This run uses the IHP SG13G2 PDK with a modified .lib file. The gates' delay, capacitance and power values were changed, so the results differ from those of the original IHP SG13G2. The other PDK files (.lef, .gds, wire RC) are unchanged.

--- src/rtl/pll_dri_master.sv ---
// Host-to-PLL DRI bridge: takes one read/write request at a time, issues a
// single DRI strobe, waits for the PLL ack (and optionally for a stable
// relock), then holds the response until the host takes it.
//
// Handshakes: a request transfers on the rising edge where req_valid and
// req_ready are both 1; a response transfers on the rising edge where
// resp_valid and resp_ready are both 1. The source keeps its payload stable
// while valid is high and not yet accepted; ready never depends on valid.
module pll_dri_master #(
    parameter int ACK_TIMEOUT  = 255,
    parameter int LOCK_TIMEOUT = 65535,
    parameter int LOCK_STABLE  = 16
) (
    input  logic        CLK,
    input  logic        RESETN,
    input  logic        req_valid,
    output logic        req_ready,
    input  logic        req_write,
    input  logic        req_relock,
    input  logic [8:0]  req_addr,
    input  logic [31:0] req_wdata,
    output logic        resp_valid,
    input  logic        resp_ready,
    output logic [31:0] resp_rdata,
    output logic        resp_err,
    output logic [10:0] DRI_CTRL,
    output logic [32:0] DRI_WDATA,
    input  logic [32:0] DRI_RDATA,
    output logic        DRI_ARST_N,
    input  logic        DRI_INTERRUPT,
    input  logic        PLL_LOCK,
    output logic        irq_pending,
    input  logic        irq_clear,
    output logic [2:0]  dbg_state
);

    localparam int TMO_W = $clog2(ACK_TIMEOUT + 1);
    localparam int LCK_W = $clog2(LOCK_TIMEOUT + 1);
    localparam int STB_W = $clog2(LOCK_STABLE + 1);

    // "LAST" is the counter value in the final permitted cycle of a wait;
    // "MAX" is the saturation value so the counters never wrap.
    localparam logic [TMO_W-1:0] TMO_LAST = TMO_W'(ACK_TIMEOUT - 1);
    localparam logic [TMO_W-1:0] TMO_MAX  = TMO_W'(ACK_TIMEOUT);
    localparam logic [LCK_W-1:0] LCK_LAST = LCK_W'(LOCK_TIMEOUT - 1);
    localparam logic [LCK_W-1:0] LCK_MAX  = LCK_W'(LOCK_TIMEOUT);
    localparam logic [STB_W-1:0] STB_LAST = STB_W'(LOCK_STABLE - 1);
    localparam logic [STB_W-1:0] STB_MAX  = STB_W'(LOCK_STABLE);

    typedef enum logic [2:0] {
        ST_IDLE      = 3'd0,
        ST_ISSUE     = 3'd1,
        ST_WAIT_ACK  = 3'd2,
        ST_WAIT_LOCK = 3'd3,
        ST_RESP      = 3'd4
    } state_t;

    state_t           state;
    state_t           state_next;
    logic             accept;
    logic             ready_en;
    logic             wr_q;
    logic             relock_q;
    logic [TMO_W-1:0] tmo_cnt;
    logic [LCK_W-1:0] lock_cnt;
    logic [STB_W-1:0] stb_cnt;

    logic ack;
    logic ack_expire;
    logic lock_done;
    logic lock_expire;

    // An ack in the last permitted cycle wins over the timeout because the
    // next-state logic tests ack first.
    assign ack         = DRI_RDATA[32];
    assign ack_expire  = (tmo_cnt == TMO_LAST);
    assign lock_done   = PLL_LOCK && (stb_cnt == STB_LAST);
    assign lock_expire = (lock_cnt == LCK_LAST);

    assign DRI_ARST_N = RESETN;
    assign dbg_state  = state;

    // State register.
    always_ff @(posedge CLK or negedge RESETN) begin
        if (!RESETN) state <= ST_IDLE;
        else         state <= state_next;
    end

    // Next-state and handshake outputs.
    always_comb begin
        state_next = state;
        req_ready  = 1'b0;
        resp_valid = 1'b0;
        accept     = 1'b0;
        case (state)
            ST_IDLE: begin
                req_ready = ready_en;
                accept    = req_valid && ready_en;
                if (accept) state_next = ST_ISSUE;
            end
            ST_ISSUE: state_next = ST_WAIT_ACK;
            ST_WAIT_ACK: begin
                if (ack)             state_next = (wr_q && relock_q) ? ST_WAIT_LOCK : ST_RESP;
                else if (ack_expire) state_next = ST_RESP;
            end
            ST_WAIT_LOCK: begin
                if (lock_done || lock_expire) state_next = ST_RESP;
            end
            ST_RESP: begin
                resp_valid = 1'b1;
                if (resp_ready) state_next = ST_IDLE;
            end
            default: state_next = ST_IDLE;
        endcase
    end

    // Request capture, DRI drive, wait counters and response payload.
    always_ff @(posedge CLK or negedge RESETN) begin
        if (!RESETN) begin
            ready_en   <= 1'b0;
            wr_q       <= 1'b0;
            relock_q   <= 1'b0;
            DRI_CTRL   <= '0;
            DRI_WDATA  <= '0;
            resp_rdata <= '0;
            resp_err   <= 1'b0;
            tmo_cnt    <= '0;
            lock_cnt   <= '0;
            stb_cnt    <= '0;
        end else begin
            // Keeps req_ready low until the first edge after reset release.
            ready_en <= 1'b1;
            case (state)
                ST_IDLE: begin
                    if (accept) begin
                        wr_q       <= req_write;
                        relock_q   <= req_relock;
                        DRI_CTRL   <= {1'b1, req_write, req_addr};
                        DRI_WDATA  <= {1'b0, req_wdata};
                        resp_rdata <= '0;
                        resp_err   <= 1'b0;
                    end
                end
                ST_ISSUE: begin
                    // Strobe lasts exactly the ISSUE cycle; addr/data are held.
                    DRI_CTRL[10] <= 1'b0;
                    tmo_cnt      <= '0;
                    lock_cnt     <= '0;
                    stb_cnt      <= '0;
                end
                ST_WAIT_ACK: begin
                    if (tmo_cnt != TMO_MAX) tmo_cnt <= tmo_cnt + 1'b1;
                    if (ack) begin
                        resp_rdata <= wr_q ? '0 : DRI_RDATA[31:0];
                        lock_cnt   <= '0;
                        stb_cnt    <= '0;
                    end else if (ack_expire) begin
                        resp_err   <= 1'b1;
                        resp_rdata <= '0;
                    end
                end
                ST_WAIT_LOCK: begin
                    if (lock_cnt != LCK_MAX) lock_cnt <= lock_cnt + 1'b1;
                    if (!PLL_LOCK)                stb_cnt <= '0;
                    else if (stb_cnt != STB_MAX) stb_cnt <= stb_cnt + 1'b1;
                    if (!lock_done && lock_expire) resp_err <= 1'b1;
                end
                default: ;
            endcase
        end
    end

    // Sticky interrupt latch; a new interrupt beats a simultaneous clear.
    always_ff @(posedge CLK or negedge RESETN) begin
        if (!RESETN)            irq_pending <= 1'b0;
        else if (DRI_INTERRUPT) irq_pending <= 1'b1;
        else if (irq_clear)     irq_pending <= 1'b0;
    end

endmodule

--- config.mk ---
export PLATFORM = ihp-sg13g2
export DESIGN_NAME = pll_dri_master
export DESIGN_NICKNAME = d
export VERILOG_FILES = /design/src/rtl/pll_dri_master.sv
export SDC_FILE = /design/constraint.sdc
export NUM_CORES = 1
export LEC_CHECK = 0
export BUFFER_PORTS_ARGS = -buffer_cell sg13g2_buf_2
export CAP_MARGIN = 25
export CORE_ASPECT_RATIO = 1.1
export CORE_MARGIN = 25
export CORE_UTILIZATION = 46
export DETAILED_ROUTE_END_ITERATION = 10
export HOLD_SLACK_MARGIN = 0.15
export LIB_FILES = /design/modified/sg13g2_stdcell_typ_1p20V_25C.lib
export PLACE_DENSITY = 0.77
export SLEW_MARGIN = 20
export SYNTH_ARGS = -nofsm -noshare
export SYNTH_HDL_FRONTEND = slang
export SYNTH_SLANG_ARGS = --single-unit
export TNS_END_PERCENT = 100
--- constraint.sdc ---
create_clock -name CLK -period 1.1 [get_ports CLK]
set_clock_uncertainty 0.1 [all_clocks]
set_input_delay 0.22 -clock CLK [delete_from_list [all_inputs] [get_ports CLK]]
set_output_delay 0.22 -clock CLK [all_outputs]
set_load 0.01 [all_outputs]
--- ihp-sg13g2_excerpts/config.mk ---
# From ihp-sg13g2/config.mk (excerpt)
# A value set with ?= is a default, which the design's own settings replace.
export DONT_USE_CELLS += \
sg13g2_lgcp_1 \
sg13g2_sighold \
sg13g2_slgcp_1 \
sg13g2_dfrbp_2
export MIN_ROUTING_LAYER    ?= Metal2
export MAX_ROUTING_LAYER    ?= Metal5
--- ihp-sg13g2_excerpts/tech.lef ---
# From ihp-sg13g2/lef/sg13g2_tech.lef (excerpt)
LAYER Metal1
  TYPE ROUTING ;
  DIRECTION HORIZONTAL ;
  PITCH 0.42 ;
  WIDTH 0.16 ;
END Metal1
LAYER Metal2
  TYPE ROUTING ;
  DIRECTION VERTICAL ;
  PITCH 0.48 ;
  WIDTH 0.20 ;
END Metal2
LAYER Metal3
  TYPE ROUTING ;
  DIRECTION HORIZONTAL ;
  PITCH 0.42 ;
  WIDTH 0.20 ;
END Metal3
LAYER Metal4
  TYPE ROUTING ;
  DIRECTION VERTICAL ;
  PITCH 0.48 ;
  WIDTH 0.20 ;
END Metal4
LAYER Metal5
  TYPE ROUTING ;
  DIRECTION HORIZONTAL ;
  PITCH 0.42 ;
  WIDTH 0.20 ;
END Metal5
# From ihp-sg13g2/lef/sg13g2_stdcell.lef (excerpt)
SITE CoreSite
  CLASS CORE ;
  SIZE 0.48 BY 3.78 ;
END CoreSite
--- ihp-sg13g2_excerpts/setRC.tcl ---
# From ihp-sg13g2/setRC.tcl (excerpt)
# Resistance in kohm and capacitance in pF, per um of wire. Final timing uses extracted values instead.
set_layer_rc -layer Metal2 -resistance 2.53519E-03 -capacitance 1.69121E-04
set_layer_rc -layer Metal3 -resistance 1.54329E-03 -capacitance 1.82832E-04
set_layer_rc -layer Metal4 -resistance 6.31424E-04 -capacitance 1.66454E-04
set_layer_rc -layer Metal5 -resistance 6.84051E-04 -capacitance 8.57431E-05
set_wire_rc -signal -resistance 2.07259E-03 -capacitance 1.73072E-04
set_wire_rc -clock -resistance 2.48603E-03 -capacitance 1.44812E-04
--- ihp-sg13g2_excerpts/modified/cells.lib ---
/* modified .lib (not the original values) */
/* An excerpt, not the whole library; the values are the modified ones that the flow read. It holds,
   for a selection of cell families, the type with the most instances after synthesis of the first
   run. Some cells of the worst setup path after synthesis of the first run are included. Delay
   tables are given for some arcs of that path, cut to the rows and columns near its slews and
   loads. Of an arc's conditions, only those that set its delay on the path are kept. The other
   tables are samples, cut to their first index points. Other cells, attributes and tables are
   omitted. */
/* /design/modified/sg13g2_stdcell_typ_1p20V_25C.lib (modified) */
library (sg13g2_stdcell_typ_1p20V_25C) {
  delay_model : table_lookup;
  capacitive_load_unit (1,pf);
  leakage_power_unit : "1pW";
  time_unit : "1ns";
  voltage_unit : "1V";
  nom_voltage : 1.2;
  power_lut_template (POWER_7x7ds1) {
    variable_1 : input_transition_time;
    variable_2 : total_output_net_capacitance;
  }
  lu_table_template (TIMING_DELAY_7x7ds1) {
    variable_1 : input_net_transition;
    variable_2 : total_output_net_capacitance;
  }
  power_lut_template (passive_POWER_7x1ds1) {
    variable_1 : input_transition_time;
  }
  cell (sg13g2_a22oi_1) {
    area : 10.8486;
    cell_leakage_power : 98.5941;
    pin (Y) {
      direction : "output";
      function : "!((A1*A2)+(B1*B2))";
      max_capacitance : 0.3;
      timing () {
        related_pin : "A1";
        timing_sense : negative_unate;
        timing_type : combinational;
        cell_rise (TIMING_DELAY_7x7ds1) {
          index_1 ("0.0186, 0.0966");
          index_2 ("0.001, 0.0234");
          values ( \
            "0.0529938, 0.181839", \
            "0.0803874, 0.214479" \
          );
        }
      }
      internal_power () {
        related_pin : "B2";
        rise_power (POWER_7x7ds1) {
          index_1 ("0.0186, 0.0966, 0.174");
          index_2 ("0.001, 0.0234, 0.039");
          values ( \
            "0.00166201, 0.00181895, 0.00181138", \
            "0.00149193, 0.00167372, 0.00171253", \
            "0.00152559, 0.00166126, 0.00165578" \
          );
        }
      }
    }
    pin (A1) {
      direction : "input";
      capacitance : 0.00285532;
      rise_capacitance : 0.00283412;
      fall_capacitance : 0.00287652;
    }
    pin (A2) {
      direction : "input";
      capacitance : 0.00284803;
      rise_capacitance : 0.0028953;
      fall_capacitance : 0.00280078;
    }
    pin (B1) {
      direction : "input";
      capacitance : 0.00279484;
      rise_capacitance : 0.00292105;
      fall_capacitance : 0.00266864;
    }
    pin (B2) {
      direction : "input";
      capacitance : 0.00277416;
      rise_capacitance : 0.00283249;
      fall_capacitance : 0.00271584;
    }
  }
  cell (sg13g2_and2_1) {
    area : 9.072;
    cell_leakage_power : 100.455;
    pin (X) {
      direction : "output";
      function : "(A*B)";
      max_capacitance : 0.3;
      timing () {
        related_pin : "A";
        timing_sense : positive_unate;
        timing_type : combinational;
        cell_rise (TIMING_DELAY_7x7ds1) {
          index_1 ("0.0186, 0.0966, 0.174");
          index_2 ("0.001, 0.0234");
          values ( \
            "0.0769051, 0.156695", \
            "0.114245, 0.195164", \
            "0.138749, 0.220626" \
          );
        }
      }
    }
    pin (A) {
      direction : "input";
      capacitance : 0.00213575;
      rise_capacitance : 0.00213727;
      fall_capacitance : 0.00213422;
    }
    pin (B) {
      direction : "input";
      capacitance : 0.00213034;
      rise_capacitance : 0.00217518;
      fall_capacitance : 0.0020855;
    }
  }
  cell (sg13g2_buf_1) {
    area : 7.2576;
    cell_leakage_power : 78.3251;
    pin (X) {
      direction : "output";
      function : "A";
      max_capacitance : 0.3;
    }
    pin (A) {
      direction : "input";
      capacitance : 0.002535;
      rise_capacitance : 0.00256786;
      fall_capacitance : 0.00250214;
    }
  }
  cell (sg13g2_buf_2) {
    area : 9.072;
    pin (X) {
      direction : "output";
      function : "A";
      max_capacitance : 0.6;
      timing () {
        related_pin : "A";
        timing_sense : positive_unate;
        timing_type : combinational;
        cell_fall (TIMING_DELAY_7x7ds1) {
          index_1 ("0.0186, 0.0966");
          index_2 ("0.001, 0.0468, 0.078");
          values ( \
            "0.0451753, 0.0907003, 0.116702", \
            "0.0720232, 0.11851, 0.144575" \
          );
        }
      }
    }
    pin (A) {
      direction : "input";
      capacitance : 0.00293357;
      rise_capacitance : 0.00298256;
      fall_capacitance : 0.00288458;
    }
  }
  cell (sg13g2_dfrbpq_1) {
    area : 48.9888;
    cell_leakage_power : 469.675;
    pin (Q) {
      direction : "output";
      function : "IQ";
      max_capacitance : 0.3;
      timing () {
        related_pin : "CLK";
        timing_sense : non_unate;
        timing_type : rising_edge;
        cell_fall (TIMING_DELAY_7x7ds1) {
          index_1 ("0.0186, 0.0966, 0.174");
          index_2 ("0.001, 0.0234, 0.039");
          values ( \
            "0.126514, 0.171477, 0.199859", \
            "0.157353, 0.202419, 0.230914", \
            "0.178085, 0.223128, 0.251592" \
          );
        }
      }
    }
    pin (CLK) {
      direction : "input";
      capacitance : 0.00249271;
      rise_capacitance : 0.00267242;
      fall_capacitance : 0.00228306;
      internal_power () {
        rise_power (passive_POWER_7x1ds1) {
          index_1 ("0.0186, 0.0966, 0.174");
          values ( \
            "0.0086165, 0.00831519, 0.00833578" \
          );
        }
      }
    }
    pin (D) {
      direction : "input";
      capacitance : 0.00127766;
      rise_capacitance : 0.00126858;
      fall_capacitance : 0.00128675;
    }
    pin (RESET_B) {
      direction : "input";
      capacitance : 0.00457799;
      rise_capacitance : 0.00458693;
      fall_capacitance : 0.00457054;
    }
    ff (IQ,IQN) {
      clear : "RESET_B'";
      clocked_on : "CLK";
      next_state : "D";
    }
  }
  cell (sg13g2_inv_1) {
    area : 5.4432;
    cell_leakage_power : 51.0326;
    pin (Y) {
      direction : "output";
      function : "!(A)";
      max_capacitance : 0.3;
      timing () {
        related_pin : "A";
        timing_sense : negative_unate;
        timing_type : combinational;
        cell_rise (TIMING_DELAY_7x7ds1) {
          index_1 ("0.0186, 0.0966, 0.174");
          index_2 ("0.001, 0.0234");
          values ( \
            "0.0178913, 0.0738603", \
            "0.0346551, 0.11082", \
            "0.0430296, 0.140096" \
          );
        }
      }
    }
    pin (A) {
      direction : "input";
      capacitance : 0.00298215;
      rise_capacitance : 0.00303597;
      fall_capacitance : 0.00292834;
    }
  }
  cell (sg13g2_mux2_1) {
    area : 18.144;
    cell_leakage_power : 118.243;
    pin (X) {
      direction : "output";
      function : "(!S*A0)+(S*A1)";
      max_capacitance : 0.3;
      timing () {
        related_pin : "S";
        timing_sense : negative_unate;
        timing_type : combinational;
        when : "(A0 * !A1)";
        cell_rise (TIMING_DELAY_7x7ds1) {
          index_1 ("0.0186, 0.0966");
          index_2 ("0.001, 0.0234, 0.039");
          values ( \
            "0.132896, 0.212525, 0.26276", \
            "0.171192, 0.25094, 0.301192" \
          );
        }
      }
      internal_power () {
        related_pin : "S";
        rise_power (POWER_7x7ds1) {
          index_1 ("0.0186, 0.0966, 0.174");
          index_2 ("0.001, 0.0234, 0.039");
          values ( \
            "0.00816909, 0.00851163, 0.00853638", \
            "0.00808689, 0.00841206, 0.00846462", \
            "0.00805881, 0.00832026, 0.0083757" \
          );
        }
      }
    }
    pin (A0) {
      direction : "input";
      capacitance : 0.00222444;
      rise_capacitance : 0.00225841;
      fall_capacitance : 0.00219046;
    }
    pin (A1) {
      direction : "input";
      capacitance : 0.00230769;
      rise_capacitance : 0.00234152;
      fall_capacitance : 0.00227386;
    }
    pin (S) {
      direction : "input";
      capacitance : 0.00404025;
      rise_capacitance : 0.00407727;
      fall_capacitance : 0.00400322;
    }
  }
  cell (sg13g2_nand2_1) {
    area : 7.2576;
    cell_leakage_power : 43.8726;
    pin (Y) {
      direction : "output";
      function : "!(A*B)";
      max_capacitance : 0.3;
      timing () {
        related_pin : "B";
        timing_sense : negative_unate;
        timing_type : combinational;
        cell_fall (TIMING_DELAY_7x7ds1) {
          index_1 ("0.0966, 0.174, 0.3294");
          index_2 ("0.001, 0.0234, 0.039");
          values ( \
            "0.0758119, 0.209626, 0.291501", \
            "0.0939434, 0.249376, 0.335283", \
            "0.117263, 0.314434, 0.411091" \
          );
        }
      }
    }
    pin (A) {
      direction : "input";
      capacitance : 0.00317452;
      rise_capacitance : 0.0032204;
      fall_capacitance : 0.00312864;
    }
    pin (B) {
      direction : "input";
      capacitance : 0.00327593;
      rise_capacitance : 0.00340563;
      fall_capacitance : 0.00314622;
    }
  }
  cell (sg13g2_nor2_1) {
    area : 7.2576;
    cell_leakage_power : 67.168;
    pin (Y) {
      direction : "output";
      function : "!(A+B)";
      max_capacitance : 0.3;
    }
    pin (A) {
      direction : "input";
      capacitance : 0.00246295;
      rise_capacitance : 0.00243987;
      fall_capacitance : 0.00248604;
    }
    pin (B) {
      direction : "input";
      capacitance : 0.00236444;
      rise_capacitance : 0.00242414;
      fall_capacitance : 0.00230473;
    }
  }
  cell (sg13g2_nor4_1) {
    area : 10.8864;
    pin (Y) {
      direction : "output";
      function : "!(A+B+C+D)";
      max_capacitance : 0.3;
      timing () {
        related_pin : "A";
        timing_sense : negative_unate;
        timing_type : combinational;
        cell_rise (TIMING_DELAY_7x7ds1) {
          index_1 ("0.0186, 0.0966, 0.174");
          index_2 ("0.001, 0.0234");
          values ( \
            "0.0834264, 0.275473", \
            "0.101636, 0.294245", \
            "0.113769, 0.308147" \
          );
        }
      }
    }
    pin (A) {
      direction : "input";
      capacitance : 0.00241927;
      rise_capacitance : 0.00239144;
      fall_capacitance : 0.00244708;
    }
    pin (B) {
      direction : "input";
      capacitance : 0.00243243;
      rise_capacitance : 0.00242503;
      fall_capacitance : 0.00243982;
    }
    pin (C) {
      direction : "input";
      capacitance : 0.00240759;
      rise_capacitance : 0.0024188;
      fall_capacitance : 0.00239637;
    }
    pin (D) {
      direction : "input";
      capacitance : 0.0022944;
      rise_capacitance : 0.00236881;
      fall_capacitance : 0.00221999;
    }
  }
  cell (sg13g2_o21ai_1) {
    area : 9.072;
    cell_leakage_power : 125.374;
    pin (Y) {
      direction : "output";
      function : "!((A1+A2)*B1)";
      max_capacitance : 0.3;
      timing () {
        related_pin : "A1";
        timing_sense : negative_unate;
        timing_type : combinational;
        cell_rise (TIMING_DELAY_7x7ds1) {
          index_1 ("0.0186, 0.0966, 0.174");
          index_2 ("0.001, 0.0234");
          values ( \
            "0.0574837, 0.192319", \
            "0.0819995, 0.220188", \
            "0.0979402, 0.244038" \
          );
        }
      }
    }
    pin (A1) {
      direction : "input";
      capacitance : 0.00273096;
      rise_capacitance : 0.00280599;
      fall_capacitance : 0.00265593;
    }
    pin (A2) {
      direction : "input";
      capacitance : 0.00270589;
      rise_capacitance : 0.00285731;
      fall_capacitance : 0.00255446;
    }
    pin (B1) {
      direction : "input";
      capacitance : 0.0025998;
      rise_capacitance : 0.00267269;
      fall_capacitance : 0.00252691;
    }
  }
  cell (sg13g2_or2_1) {
    area : 9.072;
    cell_leakage_power : 90.767;
    pin (X) {
      direction : "output";
      function : "(A+B)";
      max_capacitance : 0.3;
      timing () {
        related_pin : "A";
        timing_sense : positive_unate;
        timing_type : combinational;
        cell_rise (TIMING_DELAY_7x7ds1) {
          index_1 ("0.0186, 0.0966");
          index_2 ("0.001, 0.0234");
          values ( \
            "0.0479117, 0.10399", \
            "0.0795008, 0.136024" \
          );
        }
      }
    }
    pin (A) {
      direction : "input";
      capacitance : 0.00251812;
      rise_capacitance : 0.00250849;
      fall_capacitance : 0.00252775;
    }
    pin (B) {
      direction : "input";
      capacitance : 0.00234306;
      rise_capacitance : 0.00239594;
      fall_capacitance : 0.00229018;
    }
  }
  cell (sg13g2_tiehi) {
    area : 7.2576;
    cell_leakage_power : 27.8717;
    pin (L_HI) {
      direction : "output";
      function : "1";
    }
  }
  cell (sg13g2_xnor2_1) {
    area : 14.5152;
    cell_leakage_power : 153.866;
    pin (Y) {
      direction : "output";
      function : "!(A^B)";
      max_capacitance : 0.3;
      timing () {
        related_pin : "A";
        timing_sense : non_unate;
        timing_type : combinational;
        cell_rise (TIMING_DELAY_7x7ds1) {
          index_1 ("0.0186, 0.0966");
          index_2 ("0.001, 0.0234");
          values ( \
            "0.0603797, 0.206921", \
            "0.090951, 0.242627" \
          );
        }
      }
    }
    pin (A) {
      direction : "input";
      capacitance : 0.00584666;
      rise_capacitance : 0.00588118;
      fall_capacitance : 0.00581214;
    }
    pin (B) {
      direction : "input";
      capacitance : 0.00529184;
      rise_capacitance : 0.00531399;
      fall_capacitance : 0.00526969;
    }
  }
}
Results with the modified .lib:
---- Use of the excerpt's cells after synthesis of the first run ----
cells by type
  library cell                   number  total area (um2)
  dfrbpq_1                       111     5437.8
  inv_1                          45      244.9
  mux2_1                         43      780.2
  a22oi_1                        35      379.7
  o21ai_1                        31      281.2
  nand2_1                        20      145.2
  nor2_1                         20      145.2
  buf_1                          13      94.3
  buf_2                          9       81.6
  nor4_1                         8       87.1
  xnor2_1                        6       87.1
  and2_1                         6       54.4
  or2_1                          5       45.4
  tiehi                          1       7.3
  types not in the excerpt (18)  78      858.2
  all cells                      431     8729.6

---- Worst setup path after synthesis of the first run, arc by arc ----
Ideal clock, no wire load.
launch
  path type ............................... register -> register
  clock arrival at the launching flip-flop .. 0.0000 ns
arc by arc
  library cell  timing arc  edge in and out  input slew (ns)  fanout  load capacitance (pF)  arc delay (ns)  arrival at the output (ns)
  dfrbpq_1      CLK->Q      rise->fall       0.0000           4       0.0178                 0.1528          0.1528
  buf_2         A->X        fall->fall       0.0513           10      0.0260                 0.0815          0.2343
  nor4_1        A->Y        fall->rise       0.0389           3       0.0163                 0.2194          0.4538
  nand2_1       B->Y        rise->fall       0.2368           1       0.0029                 0.1179          0.5716
  buf_2         A->X        fall->fall       0.0706           7       0.0236                 0.0858          0.6574
  buf_2         A->X        fall->fall       0.0366           10      0.0400                 0.0904          0.7478
  mux2_1        S->X        fall->rise       0.0536           1       0.0013                 0.1510          0.8988
at the end point
  arrival ................................. 0.8988 ns
  required time ........................... 0.9023 ns
  slack ................................... 0.0035 ns

Results with the modified .lib:
==> flow_summary.ini, run 1 <==
[cts]
h-tree-depth = 4
clk_latency_ps = 220
clockBufferDepth = 2
clockRootBuffer = buf_8
numCtsBuffers = 17
clk_pin_slew_ps = 20
cts_tree = done
clkSinkCount = 111

[logic_synthesis]
syn_nets = 514
synth_cells = 431
avgSynthCellArea_sq_um = 20.3
netlist.area_leader.share_pct = 62.3
synth-main-ff-cell = dfrbpq_1
synth_top_cell_by_area = dfrbpq_1
yosysSeqAreaShare_pct = 62.3
syn_area_sq_um = 8730
yosysUniqueCellTypes = 32
yosys-top-cells-area = dfrbpq_1 62%, mux2_1 8.9%, a22oi_1 4.3%
ys_warn_count = 1
ys_ff_latch = 111

[die]
die_y_um = 194
start_util_pct = 47.8
tap_cells = 0
coreArea_sq_um = 18300
die-area_sq_um = 35300
die_x_um = 181
rows = 37
io_pins = 167

[critical_path]
setup.worst_path.start_class = register
arrival_ps = 1100
crit_slowest_cell = and4_1
required_ps = 1100
reg2reg_depth = 7
path_class = register to register
endpoint_kind = register
worstPathCellList = buf_1 -> buf_2 -> and4_1 -> nand2b_1 -> nor4_1 -> nor2b_1 -> a221oi_1
cpPeakStageDelay_ps = 200
cp_max_fo = 4

[global_route]
grt_util_all_layers_pct = 8.96
grtUsagemetal3_pct = 12.8
grt_pass1_wl_um = 35700
grt_pass1_vias = 4691
use_metal4_pct = 0
grt_overflow = 0
busiest_layer = Metal2
grt_util_metal2_pct = 24.3
antenna_found_initial = 0
grt_max_degree = 17

[timing]
slew_headroom_pct = 91.6
worst_pin_slew_ps = 210
max_freq_ghz = 0.905
fin_crit_sh_pct = 100
timing_hold_violations_final = 0
finalCriticalPeriod_ps = 1100
drv_fanout = 1
tns_ps = -4.42
rsz0062_at_grt = true
slew_viol_final = 0
finalSetupViolations = 1
worst_slack_ps = -4.42

[cells_and_area]
syn_to_final_growth_pct = 50.1
antenna_cells = 0
drive_gt1_share_pct = 30.2
fillers = 701
fin_nets = 856
utilization_pct = 71.8
final_cell_count_no_fill = 772

[worst_hold_path]
hold_depth = 2
min_path_type = register to register

[placement]
finalWeightedCongestion = 0.584
dp_hpwl_um = 16100
portBuffers = 165
dp_cells = 653

[power_and_ir_drop]
p_leak_nw = 276
powerDensity_nw_per_um2 = 1010
peakVddDrop_mv = 23.1

[route]
antenna_left = 0
via_count = 4679
drt_iter0_drc = 459
drt_wl_total_um = 24700
firstDrtPassIters = 4
metal2_length_um = 13900
route.metal3.wl_um = 10000
wl_per_cell_um = 31.9
via_per_inst = 6.06
drc = 0
route.metal4.wl_um = 724

[outcome]
violations = max-fanout violations, negative setup slack
status = finished with violations

[run]
drv_cap = 0
## repair_timing
action / 4_1_cts / 5_1_grt
hold buffers: 86 / 0
hold endpoints to repair: 84 / 0
pin swaps: 6 / 27
resized for setup: 5 / 32
setup endpoints to repair: 6 / 45
setup buffers: 4 / 11
## metal layers
layer | vias up | part of all wire, %
Metal1 | 2275 | -
Metal2 | 2249 | 56
Metal3 | 153 | 41
Metal4 | 2 | 2.9
Metal5 | - | 0.012
## layout by cell type (no fill, tap or decap), types with 19 or more instances in the layout
master	instances
inv_1	45
dfrbpq_1	104
nor2_1	19
o21ai_1	31
buf_2	187
dlygate4sd3_1	86
buf_1	64
mux2_1	43
nand2_1	19
a22oi_1	35
## synth_stat cells (all sizes together) (6+ instances only)
cell,instances
and2,6
xor2,6
buf,22
dfrbpq,111
inv,45
o21ai,31
nand3,11
nand2b,7
nor4,9
nand2,21
xnor2,6
nor3,12
mux2,43
nand4,6
a22oi,35
nor2,20
a21oi,10
## where the power goes
part / internal (mW) / switching, mW
registers: 5.89 / 0.613
logic: 1.73 / 2.02
clock network: 1.87 / 1.11
## worst max-delay path, delay by kind of cell, from the launching register on
kind / cells / cell delay [ps]
flip-flops: 1 / 150
AO/OA/AOI/OAI: 1 / 140
AND/OR/NAND/NOR: 4 / 480
buffers and inverters: 2 / 110
## worst paths after layout
kind | from | to | slack (ps)
worst max-delay path | lock_cnt[9] | lock_cnt[2] | -4
worst min-delay path | lock_cnt[15] | lock_cnt[15] | 150
worst max register to register | lock_cnt[9] | lock_cnt[2] | -4
worst min register to register | lock_cnt[15] | lock_cnt[15] | 150
max in group asynchronous | RESETN | lock_cnt[11] | 170
min in group asynchronous | RESETN | DRI_WDATA[20] | 390
## layout make-up
cell class	count	area [sq um]	area share, %
Sequential cell	111	5450	41.6
Multi-Input combinational cell	251	2920	22.3
Tie cell	2	14.5	0.111
Inverter	45	245	1.87
Clock buffer	18	757	5.77
Timing Repair Buffer	345	3720	28.4
## through the flow
step	setup WS, ps	hold slack [ps]	area [sq um]	total power, mW
after floorplan	3.46	120	8730	7.85
after global placement	19.6	131	10700	9.62
after detailed placement	-19.6	136	10700	9.72
after CTS	-3.82	150	12900	12.9
after global routing	-96.0	173	13100	13.8
final	-4.42	146	13100	13.2
## cells by family after synthesis
group	Yosys count	synth area share, %
XOR/XNOR	12	2.00
other	2	0.166
multiplexers	43	8.94
AO/OA/AOI/OAI	83	9.69
flip-flops	111	62.3
AND/OR/NAND/NOR	113	12.1
buffers and inverters	67	4.82
## registers in the layout, summed over array words and instances, names as in the netlist
| register | flops |
|---|---|
| DRI_CTRL | 11 |
| resp_rdata | 32 |
| tmo_cnt | 8 |
| irq_pending | 1 |
| lock_cnt | 16 |
| relock_q | 1 |
| resp_err | 1 |
| dbg_state | 3 |
| stb_cnt | 5 |
| DRI_WDATA | 32 |
| ready_en | 1 |
No activity file was read; power rests on OpenSTA's default activity.
==> inputs of run 2 (changes only) <==
- BUFFER_PORTS_ARGS: -buffer_cell sg13g2_buf_2 -> not set
- CORE_UTILIZATION: 46 -> 55
- DONT_BUFFER_PORTS: not set -> 1
Results with the modified .lib:
==> run 2 against run 1 <==
The run ends with negative hold slack, max-fanout violations, negative setup slack unresolved; die area shrank 12%; critical path depth up 1; combinational power is 41% lower; power fell by 16%; global-route usage down 0.35 points; non-clock buffer count shrank 178; core utilization is 0.70 points higher; final area is 15% lower; critical endpoint is now resp_rdata[10]; largest power group unchanged.
==> flow_summary.ini, run 2 (synthesized netlist as in run 1, its figures left out) <==
[outcome]
status = finished with violations
violations = negative hold slack, max-fanout violations, negative setup slack

[die]
die-area_sq_um = 31000
tap_cells = 0
coreArea_sq_um = 15400
rows = 34
die_x_um = 170
die_y_um = 182
io_pins = 167
start_util_pct = 56.8

[route]
drt_wl_total_um = 20400
drt_iter0_drc = 348
drc = 0
wl_per_cell_um = 34.4
via_count = 3894
metal2_length_um = 10200
route.metal4.wl_um = 611
antenna_left = 0
firstDrtPassIters = 4
via_per_inst = 6.56
route.metal3.wl_um = 9580

[cells_and_area]
drive_gt1_share_pct = 11.3
final_cell_mix = 102 x dfrbpq_1, 83 x dlygate4sd3_1, 58 x buf_1, 44 x inv_1, 43 x mux2_1
utilization_pct = 72.5
final_common_cell = dfrbpq_1
antenna_cells = 0
fin_nets = 678
top_regs = DRI_WDATA (32), resp_rdata (32), lock_cnt (16)
syn_to_final_growth_pct = 27.5

[placement]
dp_hpwl_um = 13600
finalWeightedCongestion = 0.594
preCtsSetupSlack_ps = -14.1
portBuffers = 0

[critical_path]
r2r_slack_ps = -6
cp_max_fo = 6
r2r_end = resp_rdata[10]
setup.worst_path.start_class = register
worstPathCellList = nand4_1 -> buf_1 -> nor4_2 -> o21ai_1 -> buf_4 -> buf_8 -> a22oi_1 -> inv_1
reg2reg_depth = 8
critPathLaunch = tmo_cnt[6]
crit_slowest_cell = dfrbpq_1
required_ps = 1140
endpoint_kind = register
cpPeakStageDelay_ps = 150
worstReg2RegStart = tmo_cnt[6]
arrival_ps = 1150
worstSetupEndpoint = resp_rdata[10]
path_class = register to register

[cts]
clkSinkCount = 111
numCtsBuffers = 17
clk_latency_ps = 250
clockRootBuffer = buf_4
cts_tree = done
clockBufferDepth = 2
h-tree-depth = 4
clk_pin_slew_ps = 30
hold_buffers = 84

[timing]
rsz0062_at_grt = true
finalCriticalPeriod_ps = 1110
slew_headroom_pct = 91.4
timing_hold_violations_final = 47
fin_crit_sh_pct = 101
tns_ps = -6.09
worst_pin_slew_ps = 217
max_freq_ghz = 0.904
drv_fanout = 1
finalSetupViolations = 1
worst_slack_ps = -6.09
slew_viol_final = 0
whs_ps = -29.3

[global_route]
grt_pass1_wl_um = 29800
grt_util_all_layers_pct = 8.61
antenna_found_initial = 0
grt_pass1_vias = 3844
grt_overflow = 0
grt_max_degree = 113

[power_and_ir_drop]
p_leak_nw = 224
peakVddDrop_mv = 13.8
powerDensity_nw_per_um2 = 993

[run]
drv_cap = 0

[worst_hold_path]
min_path_type = primary input to asynchronous set/reset pin
## run 2: stage by stage
step | hold slack, ps | total power [mW] | cells | area [sq um]
after floorplan | 120 | 7.85 | 431 | 8730
after global routing | -31.9 | 11.6 | 594 | 11100
after CTS | -14.0 | 10.8 | 576 | 10900
final | -29.3 | 11.1 | 594 | 11100
after detailed placement | 135 | 8.77 | 470 | 9040
after global placement | 133 | 8.66 | 470 | 9040
## run 2: worst min path at each step
| stage | start | end | slack [ps] | cells after the start |
|---|---|---|---|---|
| floorplan | lock_cnt[11] | lock_cnt[11] | 120 | 2 |
| global placement | lock_cnt[11] | lock_cnt[11] | 130 | 2 |
| detailed placement | lock_cnt[11] | lock_cnt[11] | 140 | 2 |
| CTS | RESETN | DRI_WDATA[9] | -10 | 0 |
| global route | RESETN | DRI_WDATA[12] | -30 | 0 |
| finish | RESETN | DRI_CTRL[3] | -30 | 0 |
## run 2: critical path: cells and delay by family, from the launching register on
| family | cells | cell delay, ps |
|---|---|---|
| flops | 1 | 150 |
| buf+inv | 4 | 310 |
| compound gates | 2 | 180 |
| simple gates | 2 | 260 |
## run 2: power breakdown
part / switching, mW / internal [mW]
sequential: 1.09 / 5.89
clock: 0.908 / 0.947
combinational: 1.11 / 1.10
total: 3.12 / 7.93
## run 2: final cells by class
type,instances,area [sq um]
Clock buffer,18,399
Fill cell,548,4230
Inverter,45,247
Multi-Input combinational cell,251,2920
Sequential cell,111,5450
Tie cell,2,14.5
Timing Repair Buffer,167,2100
## run 2: what timing repair did
action	in CTS	in global routing
pin swaps	4	31
setup buffers	4	18
hold endpoints to repair	199	111
setup endpoints to repair	13	84
resized for setup	7	37
## run 2: per-layer routing
layer	up-vias	share of wire, %	GRT usage [%]
Metal1	1908	-	-
Metal2	1870	50	21.1
Metal3	116	47	14.0
Metal4	0	3.0	0.0430
Metal5	-	0	0
==> inputs of run 3 (changes only) <==
- CORE_ASPECT_RATIO: 1.1 -> not set
- CORE_MARGIN: 25 -> not set
Results with the modified .lib:
==> run 3 against run 2 <==
The flow still finishes with violations (negative hold slack, max-fanout violations, negative setup slack); die area fell by 16%; maximum frequency fell by 5.2%; combinational power rose by 3%; critical endpoint is now resp_rdata[31]; largest cell class unchanged; highest routed layer unchanged.
==> flow_summary.ini, run 3 (synthesized netlist as in run 1, its figures left out) <==
[cells_and_area]
final_cell_mix = 104 x dfrbpq_1, 82 x dlygate4sd3_1, 53 x buf_1, 45 x inv_1, 43 x mux2_1
antenna_cells = 0
top_regs = DRI_WDATA (32), resp_rdata (32), lock_cnt (16)
syn_to_final_growth_pct = 27.9
final_common_cell = dfrbpq_1
drive_gt1_share_pct = 12.2
fin_nets = 673
fillers = 585

[die]
tap_cells = 0
die_y_um = 161
die-area_sq_um = 25900
io_pins = 167
coreArea_sq_um = 15200
die_x_um = 161
rows = 32
start_util_pct = 57.6

[critical_path]
critPathLaunch = tmo_cnt[5]
r2r_end = resp_rdata[31]
endpoint_kind = register
arrival_ps = 1210
reg2reg_depth = 7
cp_max_fo = 8
worstReg2RegStart = tmo_cnt[5]
r2r_slack_ps = -70
required_ps = 1150
setup.worst_path.start_class = register
path_class = register to register

[timing]
slew_viol_final = 0
finalSetupViolations = 7
tns_ps = -166
worst_slack_ps = -66.9
worst_pin_slew_ps = 188
rsz0062_at_grt = true
whs_ps = -38.8
finalCriticalPeriod_ps = 1170
slew_headroom_pct = 92.5
timing_hold_violations_final = 18
drv_fanout = 1
fin_crit_sh_pct = 106
max_freq_ghz = 0.857

[route]
wl_per_cell_um = 33.7
drc = 0
antenna_left = 0
drt_iter0_drc = 280
via_count = 3928
firstDrtPassIters = 4
via_per_inst = 6.67
drt_wl_total_um = 19800

[cts]
clockBufferDepth = 2
clkSinkCount = 111
numCtsBuffers = 17
clockRootBuffer = buf_4
clk_latency_ps = 250
clk_pin_slew_ps = 30
h-tree-depth = 4
hold_buffers = 82
cts_tree = done

[global_route]
grt_max_degree = 113
antenna_found_initial = 0
grt_overflow = 0
grt_pass1_wl_um = 29400
grt_util_all_layers_pct = 10.1
grt_pass1_vias = 3844

[placement]
portBuffers = 0
dp_hpwl_um = 12400
preCtsSetupSlack_ps = 3.35
finalWeightedCongestion = 0.558

[outcome]
violations = negative hold slack, max-fanout violations, negative setup slack
status = finished with violations

[power_and_ir_drop]
p_leak_nw = 212
peakVddDrop_mv = 24.9
powerDensity_nw_per_um2 = 992
p_total_mw = 11.1

[run]
drv_cap = 0

[worst_hold_path]
min_path_type = primary input to asynchronous set/reset pin
-- run 3: cell count changes in the layout (fill, tap and decap cells not counted), moves of 2 or more --
cell / delta
dfrbpq_1: +2
buf_2: -3
nor4_2: +3
nor4_1: -3
dfrbpq_2: -2
buf_8: +2
buf_1: -5
buf_4: +3
-- run 3: metrics by stage --
stage | cell area [sq um] | hold slack [ps] | std cells | utilization, %
floorplan | 8730 | 120 | 431 | -
global placement | 9140 | 133 | 474 | 60.3
detailed placement | 9140 | 137 | 474 | 60.3
CTS | 10900 | -11.3 | 574 | 71.9
global route | 11200 | -14.7 | 589 | 73.7
finish | 11200 | -38.8 | 589 | 73.7
-- run 3: how the worst max path moves through the flow --
| stage | depth (start not counted) | end | slack [ps] |
|---|---|---|---|
| 2_1_floorplan | 6 | DRI_CTRL[0] | 3 |
| 3_3_place_gp | 7 | resp_rdata[27] | 20 |
| 3_5_place_dp | 7 | resp_rdata[25] | 3 |
| 4_1_cts | 3 | resp_valid | 2 |
| 5_1_grt | 7 | resp_rdata[31] | -110 |
| 6_report | 7 | resp_rdata[31] | -70 |
-- run 3: critical path: stages (launching register included) --
cell,delay [ps]
dfrbpq_1,150
nand4_1,200
nor4_2,180
o21ai_1,90
buf_4,90
buf_4,70
a22oi_1,120
inv_1,70
-- run 3: area by class of cell --
cell class | count | area [sq um] | area share [%]
multi-input combinational | 251 | 2970 | 26.6
sequential | 111 | 5450 | 48.8
timing repair buffer | 162 | 2090 | 18.7
clock buffer | 18 | 399 | 3.57
inverter | 45 | 245 | 2.19
tie | 2 | 14.5 | 0.130
-- run 3: power breakdown --
group | switching (mW) | internal [mW]
Combinational | 1.15 | 1.13
Sequential | 1.06 | 5.89
Clock | 0.897 | 0.947
Total | 3.11 | 7.97
-- run 3: layer usage --
layer,wire [um],track usage (%),share of wire (%)
Metal3,7690,13.5,39
Metal4,1040,0.541,5.3
Metal2,11100,28.1,56
Metal5,0,0,0
-- run 3: timing repair --
action                                 4_1_cts  5_1_grt
pin swaps                                    1       47
endpoints found under the hold margin      196       99
setup endpoints to repair                    4       87
resized for setup                            2       36
setup buffers                                0       15
